--- src/rtl/run_ctrl_pkg.sv ---
// Shared run-controller encodings: FSM states and the reason a run ended.
// No logic of its own; the end-cause helper decodes the registered flags.
package run_ctrl_pkg;

  localparam logic [1:0] IDLE  = 2'd0;
  localparam logic [1:0] RESET = 2'd1;
  localparam logic [1:0] RUN   = 2'd2;
  localparam logic [1:0] DONE  = 2'd3;

  typedef enum logic [1:0] {
    CAUSE_NONE    = 2'd0,
    CAUSE_HALT    = 2'd1,
    CAUSE_STALL   = 2'd2,
    CAUSE_TIMEOUT = 2'd3
  } end_cause_e;

  // A finished run with neither flag set can only have ended on halt.
  function automatic end_cause_e cause_of(input logic dn, input logic to, input logic st);
    if (!dn) return CAUSE_NONE;
    if (st)  return CAUSE_STALL;
    if (to)  return CAUSE_TIMEOUT;
    return CAUSE_HALT;
  endfunction

endpackage

--- src/rtl/run_ctrl_stall_detect.sv ---
// Self-loop detector: hit flags the commit that repeats the previous PC for the
// STALL_LIMIT-th consecutive time; hit is combinational, state updates next edge, no backpressure.
module stall_detect
  import run_ctrl_pkg::*;
#(
  parameter int PC_W        = 32,
  parameter int CNT_W       = 16,
  parameter int STALL_LIMIT = 4
) (
  input  logic            clk,
  input  logic            rst_n,
  input  logic            clr,
  input  logic            commit,
  input  logic [PC_W-1:0] pc,
  output logic            hit
);

  logic [PC_W-1:0]  prev_pc;
  logic             prev_vld;
  logic [CNT_W-1:0] stall_cnt;
  logic             same;

  assign same = prev_vld && (pc == prev_pc);
  assign hit  = commit && same && (stall_cnt == CNT_W'(STALL_LIMIT - 1));

  always_ff @(posedge clk or negedge rst_n) begin
    if (!rst_n) begin
      prev_pc   <= '0;
      prev_vld  <= 1'b0;
      stall_cnt <= '0;
    end else if (clr) begin
      prev_vld  <= 1'b0;
      stall_cnt <= '0;
    end else if (commit) begin
      stall_cnt <= same ? stall_cnt + 1'b1 : '0;
      prev_pc   <= pc;
      prev_vld  <= 1'b1;
    end
  end

endmodule

--- src/rtl/run_ctrl.sv ---
// Run controller: holds the CPU in reset for RST_CYCLES, counts cycles/commits, stops on
// halt, self-loop or timeout. All outputs registered (1-cycle); no backpressure, start is level-sampled.
module run_ctrl
  import run_ctrl_pkg::*;
#(
  parameter int RST_CYCLES  = 2,
  parameter int TIMEOUT     = 50,
  parameter int STALL_LIMIT = 4,
  parameter int CNT_W       = 16,
  parameter int PC_W        = 32
) (
  input  logic             CLK,
  input  logic             Rst_n,
  input  logic             start,
  input  logic             commit,
  input  logic [PC_W-1:0]  pc,
  input  logic             halt,
  output logic             cpu_rst,
  output logic             busy,
  output logic             done,
  output logic             timeout,
  output logic             stalled,
  output logic [CNT_W-1:0] cycles,
  output logic [CNT_W-1:0] instret
);

  logic [1:0]       state;
  logic [CNT_W-1:0] rst_cnt;
  logic             launch;
  logic             run_commit;
  logic             hit;

  assign launch     = ((state == IDLE) || (state == DONE)) && start;
  assign run_commit = (state == RUN) && commit;

  stall_detect #(
    .PC_W        (PC_W),
    .CNT_W       (CNT_W),
    .STALL_LIMIT (STALL_LIMIT)
  ) u_stall (
    .clk    (CLK),
    .rst_n  (Rst_n),
    .clr    (launch),
    .commit (run_commit),
    .pc     (pc),
    .hit    (hit)
  );

  always_ff @(posedge CLK or negedge Rst_n) begin
    if (!Rst_n) begin
      state   <= IDLE;
      rst_cnt <= '0;
      cpu_rst <= 1'b1;
      busy    <= 1'b0;
      done    <= 1'b0;
      timeout <= 1'b0;
      stalled <= 1'b0;
      cycles  <= '0;
      instret <= '0;
    end else begin
      case (state)
        IDLE, DONE: begin
          if (start) begin
            state   <= RESET;
            rst_cnt <= '0;
            cpu_rst <= 1'b1;
            busy    <= 1'b1;
            done    <= 1'b0;
            timeout <= 1'b0;
            stalled <= 1'b0;
            cycles  <= '0;
            instret <= '0;
          end
        end
        RESET: begin
          rst_cnt <= rst_cnt + 1'b1;
          if (rst_cnt == CNT_W'(RST_CYCLES - 1)) begin
            state   <= RUN;
            cpu_rst <= 1'b0;
          end
        end
        RUN: begin
          // The exiting cycle is still counted, commit included.
          cycles <= cycles + 1'b1;
          if (commit) instret <= instret + 1'b1;
          if (halt || hit || (cycles == CNT_W'(TIMEOUT - 1))) begin
            state   <= DONE;
            cpu_rst <= 1'b1;
            busy    <= 1'b0;
            done    <= 1'b1;
            stalled <= !halt && hit;
            timeout <= !halt && !hit;
          end
        end
        default: state <= IDLE;
      endcase
    end
  end

endmodule

--- config.mk ---
export PLATFORM = asap7
export DESIGN_NAME = run_ctrl
export DESIGN_NICKNAME = d
export VERILOG_FILES = /design/src/rtl/run_ctrl_pkg.sv /design/src/rtl/run_ctrl_stall_detect.sv /design/src/rtl/run_ctrl.sv
export SDC_FILE = /design/constraint.sdc
export NUM_CORES = 1
export LEC_CHECK = 0
export ABC_AREA = 1
export BUFFER_PORTS_ARGS = -buffer_cell BUFx2_ASAP7_75t_R
export CORE_UTILIZATION = 55
export CORNER = WC
export CTS_CLUSTER_SIZE = 16
export DETAILED_ROUTE_END_ITERATION = 10
export PLACE_DENSITY = 0.77
export SETUP_SLACK_MARGIN = 10.0
export SLEW_MARGIN = 10
export SYNTH_ARGS = -nofsm -noshare
export SYNTH_HDL_FRONTEND = slang
export SYNTH_SLANG_ARGS = --single-unit
--- constraint.sdc ---
# times in ps, capacitances in fF
create_clock -name CLK -period 580 [get_ports CLK]
set_clock_uncertainty 15 [all_clocks]
set_input_delay 87 -clock CLK [delete_from_list [all_inputs] [get_ports CLK]]
set_output_delay 87 -clock CLK [all_outputs]
set_load 0.5 [all_outputs]
-- Yosys cells after proc, flatten, opt, wreduce, memory -nomap -nowiden
Cells that the tools add are included.
- register bits after elaboration: 104
- output and inout bits: 37
- add/sub/neg operators: 4
- eq/ne operators: 11
- muxes and demuxes: 26
- bitwise logic cells: 1
- reduce and logical (&&, ||, !) cells: 23
- operators by type and width (cell ; count):
    one-hot mux 16 bit (2 select lines) ; 3
    2-to-1 mux 16 bit ; 5
    adder 16 x 1 -> 16 bit (second input constant) ; 4
    equality test 32 bit ; 1
    equality test 16 x 1 -> 1 bit (second input constant) ; 1
    equality test 16 x 2 -> 1 bit (second input constant) ; 1
    equality test 16 x 6 -> 1 bit (second input constant) ; 1
    2-to-1 mux 1 bit ; 9
    AND reduction 3 bit ; 3
    one-hot mux 1 bit (2 select lines) ; 4
    logical AND 1 bit ; 7
    2-to-1 mux 2 bit ; 3
    inequality test 2 bit (second input constant) ; 3
    one-hot mux 2 bit (3 select lines) ; 1
    AND reduction 2 bit ; 3
    nonzero test 2 bit ; 3
    equality test 2 bit (second input constant) ; 2
    logical OR 1 bit ; 3
    one-hot mux 1 bit (3 select lines) ; 1
    equality test 2 x 1 -> 1 bit (second input constant) ; 1
    logical NOT 1 bit ; 2
    logical NOT 2 bit ; 1
    inequality test 2 x 1 -> 1 bit (second input constant) ; 1
    OR reduction 2 bit ; 1
    NOT 1 bit ; 1

-- Longest topological paths before layout
Gate-level depths: netlist of the first run.
- depth after elaboration: 8
- gate-level depth with buffers: 12
- mapped depth without buffers: 11

-- Cells and area by module
A second synthesis of the first run with hierarchy kept.
- cells, all modules: 750
- area, all modules: 101.273 µm²
- modules (own cells, without submodules) (module ; times used ; cells an instance ; area each (µm²) ; sequential area each (µm²)):
    run_ctrl ; 1 ; 405 ; 52.269 ; 20.849
    stall_detect ; 1 ; 345 ; 49.003 ; 18.575

-- Worst setup path before layout of the first run
No wires, ideal clock.
- path kind: reg-to-reg
- start: register state[1]
- end: register u_stall.stall_cnt[9]
- library setup time: 33.9 ps
- data arrival time: 433.4 ps
- data required time: 531.1 ps
- path slack: 97.7 ps
- stages on the path, launching flop included: 10
- buffers on the path: 1
- cells stage by stage: DFFASRHQNx1 > INVx2 > NOR2x2 > NOR2x2 > AO21x1 > BUFx6f > AND2x2 > AND4x1 > OA21x2 > AND2x2
- cells in the longest elaborated chain, start to end: 4
- elaborated cells on any way between the ends: 8
- those cells by class: 2 x eq/ne; 1 x mux; 5 x reduce/logical
- RTL lines (what ; line ; text):
    start: declaration ; run_ctrl.sv:27 ; logic [1:0] state;
    start signal: assignment ; run_ctrl.sv:51 ; state <= IDLE;
    start signal: assignment ; run_ctrl.sv:64 ; state <= RESET;
    start signal: assignment ; run_ctrl.sv:78 ; state <= RUN;
    equality test 2 bit / logical NOT 2 bit (equally long branches) ; run_ctrl.sv:33 ; assign launch = ((state == IDLE) || (state == DONE)) && start;
    logical OR 1 bit ; run_ctrl.sv:33 ;
    logical AND 1 bit ; run_ctrl.sv:33 ;
    2-to-1 mux 16 bit / nonzero test 2 bit (equally long branches) ; -- ;
    end signal: assignment ; run_ctrl_stall_detect.sv:35 ; stall_cnt <= same ? stall_cnt + 1'b1 : '0;
    end: declaration ; run_ctrl_stall_detect.sv:20 ; logic [CNT_W-1:0] stall_cnt;
Parallel ways exist; a longest one is shown, timed or not.
A chain may end at the register's enable or synchronous reset.

-- Worst setup path after layout of the first run
- start: register state[0]
- end: register instret[12]
- cells in the longest elaborated chain, start to end: 4
- elaborated cells on any way between the ends: 9
- those cells by class: 4 x eq/ne; 1 x mux; 4 x reduce/logical
- RTL lines (what ; line ; text):
    equality test 2 bit / logical NOT 2 bit (equally long branches) ; run_ctrl.sv:61 ; case (state)
    OR reduction 2 bit ; run_ctrl.sv:61 ;
    inequality test 2 bit (no source line) / nonzero test 2 bit (equally long branches) ; -- ;
    AND reduction 3 bit (no source line) ; -- ;
    end signal: assignment ; run_ctrl.sv:85 ; if (commit) instret <= instret + 1'b1;
    end: declaration ; run_ctrl.sv:24 ; output logic [CNT_W-1:0] instret
Parallel ways exist; a longest one is shown, timed or not.

==> results.md, run 1 <==
- The run finished with clean final reports.
- At the pin with the least slew margin, the transition time is 207.8 ps.
- The final critical path takes up 90.60% of the cycle.
- The arithmetic-cell share of the synthesized area counting full adders, half adders and majority gates is 0%.
- CTS placed an instance of BUFx4_ASAP7_75t_R at the clock tree root.
- The sequential-to-total area share from yosys stat is 40.80%.
- The vertical die dimension is 15.25 um.
- At the end of routability-driven placement, the weighted congestion stood at 0.5562.
- After the last flow step, the layout net total stands at 970.
- The final instance count without filler cells is 1,034.
- The path class of the tightest hold or removal check is input port to register.
- The worst slack on hold paths is 5.277 ps.
- After detailed routing, the wire length on M2 is 717 um.
- The number of endpoints with negative hold slack in the final report came to 0.
- The initial utilization of the core area, before any placement, comes to 56.58%.
- The detailed-routing iteration count for the pre-antenna-repair pass is 3.
- During placement, the flow inserted port buffers numbering 73.
- The CTS tree is done.
- The H-tree was split into 3 levels.
- The worst setup path is of the register to register kind.
- In the detailed route, the total length drawn on M4 is 184 um.
- The layout has 983 filler cells.
- Setup repair after global routing left no endpoint under its margin.
- The fraction of layout cells with a size suffix above 1 is 20.68%.
- The clock period minus worst slack is 525.5 ps.
- The highest layer touched by signal routing is M5.
- The via total after detailed routing is 6,915.
- The post-synthesis instance area is 96.62 sq um.
- The first-pass GRT wire length is 2956 um.
- The power density relative to cell area is 5664 nW/um^2.
- The total leakage power is 1073 nW.
- By area, the combinational part of the netlist is dominated by simple AND/OR/NAND/NOR gates.
- Synthesis produced 741 cells.
- The number of antenna-violating nets in the routed design is 0.
- For this run, the number of Yosys warnings is 1.
- Entering global routing, the biggest net connects 56 pins.
- For the worst-skew pair, the clock arrives at the later sink with an insertion delay of 100 ps.
- The critical path data arrival time is 578 ps.
- After legalization and detailed placement, the total HPWL measured 1418 um.
- The initialized floorplan defines 48 standard-cell rows.
- In the synthesized netlist the dominant register cell turns out to be DFFASRHQNx1_ASAP7_75t_R.
- The fraction of post-synthesis cell area in the top cell type by area is 40.80%.
- The clock drives 104 sinks.
- The distinct cell type count after synthesis is 35.
- Relative to the synthesized area, the layout overhead comes to 15.69%.
- Across the VDD grid, the largest voltage drop is 2058 uV.
- The detailed-route wire length per cell is 1.768 um.
- By area the synthesized netlist is led by DFFASRHQNx1_ASAP7_75t_R 41%, NOR2x1_ASAP7_75t_R 11%, NAND2x1_ASAP7_75t_R 6.7%.
- After detailed routing, the M3 layer carries 868 um of wire.
- The number of maximum-capacitance violations is 0.
- By count the netlist is led by 116 x NOR2x1_ASAP7_75t_R, 104 x DFFASRHQNx1_ASAP7_75t_R, 103 x INVx1_ASAP7_75t_R.
- Global routing used 9.935% of the available tracks across all layers.
- The horizontal extent of the die is 15.25 um.
- Gates resized during post-CTS repair numbered 0.
- Dividing the synthesized area by the synthesized cell count gives 0.1304 sq um.
- The worst-case headroom to the max-slew limit is 35.06%.
- The fmax is 1903 MHz.
- Global routing finished with a remaining overflow of 0.
- The buffer depth of the longest clock path is 2.
- The synthesized-area fraction occupied by ao, oa, aoi and oai cells is 16.04%.
- The area fraction in and, or, nand and nor cells after synthesis is 33.62%.
- DFFASRHQNx1_ASAP7_75t_R takes more of the synthesized area than any other cell.
- The die covers 232.7 sq um.
- In the routed design, unresolved DRC markers number 0.
- Adding up every negative setup slack in the final design gives 0 ps.
- The total detailed-routing wirelength is 1828 um.
- Pin placement for this block handled 74 I/O pins.
- The largest driver fanout on the critical path is 9.
- In the post-synthesis netlist, the cell with the most instances is NOR2x1_ASAP7_75t_R.
- The category of the worst setup path launch point is a register.
- The total area inside the core boundary comes to 170.8 sq um.
- Setup violations remaining at the end of the flow were counted as 0.
- The data required time of the critical path is 632 ps.
- The total of flip-flops plus latches after synthesis is 104.
- In this run, CTS created clock tree buffers numbering 9.
- The via count of the first global-routing pass was 6,099.
- Power comes to 633.2 uW.
- For this run, asynchronously set or reset flops after synthesis account for 100.0%.
- The number of cells in the design after placement is 998.
- In the routed layout, each cell is associated on average with a via count of 6.688.
- 0 antenna diodes ended up in the layout.
- In this run, the number of DRC markers left after iteration 0 of detailed routing was 204.
- Of the total synthesized cell area, the portion taken by XOR and XNOR cells is 2.158%.
- The worst setup path is captured at a register.
- The max-slew violation count is 0.
- Clock-pin slew was measured on the worst setup and hold paths at 51 ps.
==> report_power, final <==
part	switching (mW)	internal, mW
combinational	0.179	0.133
sequential	0.0458	0.179
clock	0.0608	0.0332
==> routing by layer <==
metal	vias up	global-route usage, %
M1	2675	-
M2	3731	25.00
M3	450	19.02
M4	59	2.044
M5	0	2.752
M6	0	0
M7	-	0
==> per-stage QoR <==
step / cell area [sq um] / setup WS (ps) / util [%]
2_1_floorplan: 101.1 / 97.65 / -
6_report: 111.8 / 54.50 / 65.46
3_3_place_gp: 108.2 / 69.68 / 63.35
5_1_grt: 111.8 / 33.97 / 65.46
4_1_cts: 111.1 / 54.95 / 65.04
3_5_place_dp: 108.2 / 60.15 / 63.35
==> sequential cells by signal, summed over array words and instances, names as in the netlist <==
| register | flops |
|---|---|
| instret | 16 |
| cycles | 16 |
| cpu_rst | 1 |
| u_stall.prev_vld | 1 |
| state | 2 |
| u_stall.prev_pc | 32 |
| busy | 1 |
| stalled | 1 |
| timeout | 1 |
| rst_cnt | 16 |
| done | 1 |
| u_stall.stall_cnt | 16 |
==> placed cells by master (no fill, tap or decap), types with 7 or more instances in the layout <==
cell,instances
OR3x1_ASAP7_75t_R,12
NOR2x1_ASAP7_75t_R,116
INVx2_ASAP7_75t_R,7
AND4x1_ASAP7_75t_R,15
TIEHIx1_ASAP7_75t_R,104
BUFx4_ASAP7_75t_R,10
AO21x1_ASAP7_75t_R,63
OA21x2_ASAP7_75t_R,9
BUFx2_ASAP7_75t_R,101
OAI21x1_ASAP7_75t_R,28
INVx1_ASAP7_75t_R,103
NOR3x1_ASAP7_75t_R,12
DFFASRHQNx1_ASAP7_75t_R,104
AND2x2_ASAP7_75t_R,34
AO32x1_ASAP7_75t_R,8
NAND2x1_ASAP7_75t_R,74
AND3x1_ASAP7_75t_R,48
NAND3x1_ASAP7_75t_R,16
AOI21x1_ASAP7_75t_R,23
XOR2x2_ASAP7_75t_R,8
==> cell type report <==
cell class,instances,area (sq um),share of cell area (%)
inverters,111,4.986,4.461
clock buffers,10,1.123,1.004
well taps,96,2.799,2.504
repair buffers,105,7.815,6.991
tie cells,104,4.549,4.069
multi-input cells,498,50.07,44.79
flip-flops and latches,104,39.42,35.27
clock inverters,6,1.021,0.9130
==> critical path, cell delays in order (launching register included) <==
cell and delay [ps]:
DFFASRHQNx1_ASAP7_75t_R 133, INVx3_ASAP7_75t_R 30, NOR2x1_ASAP7_75t_R 30, NOR2x2_ASAP7_75t_R 27
AO21x1_ASAP7_75t_R 72, BUFx3_ASAP7_75t_R 69, INVx2_ASAP7_75t_R 36, OR3x1_ASAP7_75t_R 58
AOI22x1_ASAP7_75t_R 23
==> final timing paths <==
path,start,end,slack [ps],cells after the start
max,state[0],instret[12],55,8
min,pc[25],u_stall.prev_pc[25],5,2
max reg2reg,state[0],instret[12],55,8
min reg2reg,stalled,stalled,67,1
max in group asynchronous,Rst_n,u_stall.prev_pc[15],383,3
min in group asynchronous,Rst_n,u_stall.prev_pc[9],23,2
==> kinds of logic after synthesis <==
| kind of cell | Yosys count |
|---|---|
| AOI/OAI and AO/OA | 145 |
| xor gates and xnor gates | 13 |
| buffers and inverters | 138 |
| DFF | 104 |
| other | 1 |
| and+or+nand+nor | 340 |
==> what timing repair did <==
action,4_1_cts,5_1_grt
hold endpoints to repair,10,10
setup buffers,0,0
hold buffers,10,10
No activity file was read; power rests on OpenSTA's default activity.
==> run 2: changes to the inputs <==
--- a/config.mk
+++ b/config.mk
@@ -11,6 +11,7 @@
 export CORNER = WC
 export CTS_CLUSTER_SIZE = 16
 export DETAILED_ROUTE_END_ITERATION = 10
+export GPL_TIMING_DRIVEN = 0
 export PLACE_DENSITY = 0.77
 export SETUP_SLACK_MARGIN = 10.0
 export SLEW_MARGIN = 10
==> results.md, run 2 (synthesis results as in run 1) <==
- The core footprint is 170.8 sq um.
- Data on the critical path is required at its endpoint by 639 ps.
- Row generation in the floorplan step produced 48 rows.
- The number of placed instances, taps included, is 1,014.
- After detailed routing, the average wire length per cell comes to 1.800 um.
- The final number of setup-violating endpoints is 0.
- Leaving out fill and tap cells, the most frequent cell in the layout is BUFx2_ASAP7_75t_R.
- The slew of the pin with the lowest slew margin is 178.8 ps.
- Setup repair after global routing left no endpoint under its margin.
- The via count of the first global-routing pass is 6,294.
- The fraction of power consumed by the clock network is 15.1%.
- The count of unresolved DRC violations after routing is 0.
- Power comes to 648.6 uW.
- The fmax is 1870 MHz.
- Along the worst hold path, the cell count comes to 2.
- The power density relative to cell area is 5703 nW/um^2.
- The run finished with clean final reports.
- The final instance count without filler cells is 1,053.
- Setup slack closes at 45.12 ps.
- The clock root buffer is BUFx4_ASAP7_75t_R.
- After detailed routing, the wire length on M2 is 725 um.
- The critical path data arrival time is 594 ps.
- The horizontal extent of the die is 15.25 um.
- The final weighted congestion of routability-driven global placement is 0.5578.
- The total die area is 232.7 sq um.
- Gates resized during post-CTS repair numbered 0.
- The switching component of the power is 291.1 uW.
- The violation count after the first detailed-route iteration is 126.
- Along the worst path, the maximum fanout reaches 8.
- For hold timing, the worst endpoint is u_stall.prev_pc[25].
- In the layout the commonest cells are 118 x BUFx2_ASAP7_75t_R, 116 x NOR2x1_ASAP7_75t_R, 104 x DFFASRHQNx1_ASAP7_75t_R, 104 x TIEHIx1_ASAP7_75t_R, 103 x INVx1_ASAP7_75t_R.
- The synthesis-to-layout area growth is 17.70%.
- The initial utilization of the core area, before any placement, comes to 56.58%.
- More flip-flops sit in one register than any other, and that register is u_stall.prev_pc.
- The global-route congestion overflow total is 0.
- The die is 15.25 um tall.
- The number of endpoints with negative hold slack in the final report came to 0.
- The max-slew violation count is 0.
- The beginning of the worst register-to-register path is state[1].
- Summed over all nets, the half-perimeter wirelength after detailed placement is 1450 um.
- The CTS tree is done.
- The type of the tightest min-delay check is input port to register.
- The flip-flop count of the largest register after layout is 32.
- Across all register-to-register paths, the minimum setup slack is 45 ps.
- The amount of wire on M4 after detailed routing is 206 um.
- After clock tree synthesis, the clock-pin slew on the worst setup and hold paths is 49 ps.
- The category of the worst setup path launch point is a register.
- Counting the buffers created by CTS gives 9.
- Counting cells, the worst reg-to-reg path comes to 9.
- Once detail routing completed, the nets flagged for antenna violations numbered 0.
- For this run, the post-layout net count is 989.
- The number of fillers in the final layout is 959.
- The worst setup path is captured at a register.
- The buffer depth of the longest clock path is 2.
- The first detailed-routing pass took 4 iterations.
- The startpoint-to-endpoint class of the critical path is register to register.
- The number of inserted diodes is 0.
- Detailed routing placed a total of 908 um of wire on M3.
- Dividing the final minimum period by the clock period gives 92.22%.
- The first global-routing pass estimated 3014 um of wire.
- The total I/O pin count is 74.
- The logic gate share of total power is 50.4%.
- The worst-case headroom to the max-slew limit is 44.12%.
- The launch instance of the worst min-delay path is pc[25].
- Global routing used 10.17% of the available tracks.
- The switching portion of total power is 44.88%.
- The H-tree generated during clock tree synthesis spans 3 levels.
- The total leakage power is 1125 nW.
- For this block, the routed nets add up to 1895 um of wire.
- After routing, the total negative slack on setup checks comes to 0 ps.
- The per-cell via count in the routed design is 6.718.
- The number of buffers inserted by port buffering is 72.
- The via total after detailed routing is 7,074.
- OpenSTA, run right after detailed placement, puts the worst setup slack at 57.68 ps.
- The critical register-to-register path endpoint is u_stall.stall_cnt[9].
- IR analysis of the VDD net gives a maximum drop of 2013 uV.
- The number of maximum-capacitance violations is 0.
- Cells fill 66.60% of the core in the end.
- The clock sink total is 104.
- The worst path needs 534.9 ps of the cycle, external delays included.
- The post-route netlist has 22.26% of its cells at a drive strength greater than 1.
- Clock latency on the worst-skew pair, taken at its later pin, is 102 ps.
- The largest net degree at the start of global routing is 43.
- The internal power of the cells totals 356.4 uW.
- The share of total power in sequential cells is 34.5%.
==> run 2: metal layers <==
layer	GRT usage [%]	vias up	share of wire, %
M4	2.765	58	11
M2	24.81	3875	38
M5	2.431	0	2.8
M1	-	2713	-
M7	0	-	0
M6	0	0	0
M3	19.86	428	48
==> run 2: final cells by class <==
type	instances	area, sq um	share of cell area, %
Tap cell	96	2.799	2.462
Sequential cell	104	39.42	34.67
Tie cell	104	4.549	4.000
Clock buffer	11	1.298	1.141
Multi-Input combinational cell	498	50.07	44.03
Inverter	111	4.986	4.385
Buffer	27	2.100	1.846
Timing Repair Buffer	97	7.727	6.795
Clock inverter	5	0.7727	0.6795
==> run 2: critical path: stages, from the launching register on <==
cell and delay [ps]:
DFFASRHQNx1_ASAP7_75t_R 135, INVx2_ASAP7_75t_R 50, NOR2x2_ASAP7_75t_R 38, NOR2x2_ASAP7_75t_R 30
AO21x1_ASAP7_75t_R 36, BUFx6f_ASAP7_75t_R 33, AND2x2_ASAP7_75t_R 42, AND4x1_ASAP7_75t_R 57
OA21x2_ASAP7_75t_R 39, AND2x2_ASAP7_75t_R 28
==> run 2: worst max path at each step <==
stage / from / endpoint / slack [ps] / cells after the start
6_report: state[1] / u_stall.stall_cnt[9] / 45 / 9
5_1_grt: state[1] / cycles[15] / 28 / 9
4_1_cts: state[1] / u_stall.stall_cnt[9] / 47 / 9
3_5_place_dp: state[1] / u_stall.stall_cnt[9] / 58 / 9
3_3_place_gp: Rst_n / cpu_rst / 43 / 1
2_1_floorplan: state[1] / u_stall.stall_cnt[9] / 98 / 9
==> run 2: power by group through the flow <==
stage | registers (mW) | clock network (mW) | logic (mW)
floorplan | 0.222 | 0 | 0.272
global placement | 0.227 | 0 | 0.320
detailed placement | 0.227 | 0 | 0.324
CTS | 0.223 | 0.0990 | 0.326
global route | 0.227 | 0.104 | 0.344
finish | 0.224 | 0.0978 | 0.327
==> run 2: stage by stage <==
stage | cell area [sq um] | hold WS (ps)
after detailed placement | 110.0 | 68.56
final | 113.7 | 6.848
after floorplan | 101.1 | 29.16
after CTS | 112.8 | 0.3583
after global routing | 113.7 | 1.376
after global placement | 109.2 | 67.79
==> run 2: timing repair <==
action / in CTS / in global routing
setup buffers: 0 / 0
setup endpoints to repair: 0 / 0
hold endpoints to repair: 34 / 13
hold buffers: 10 / 13
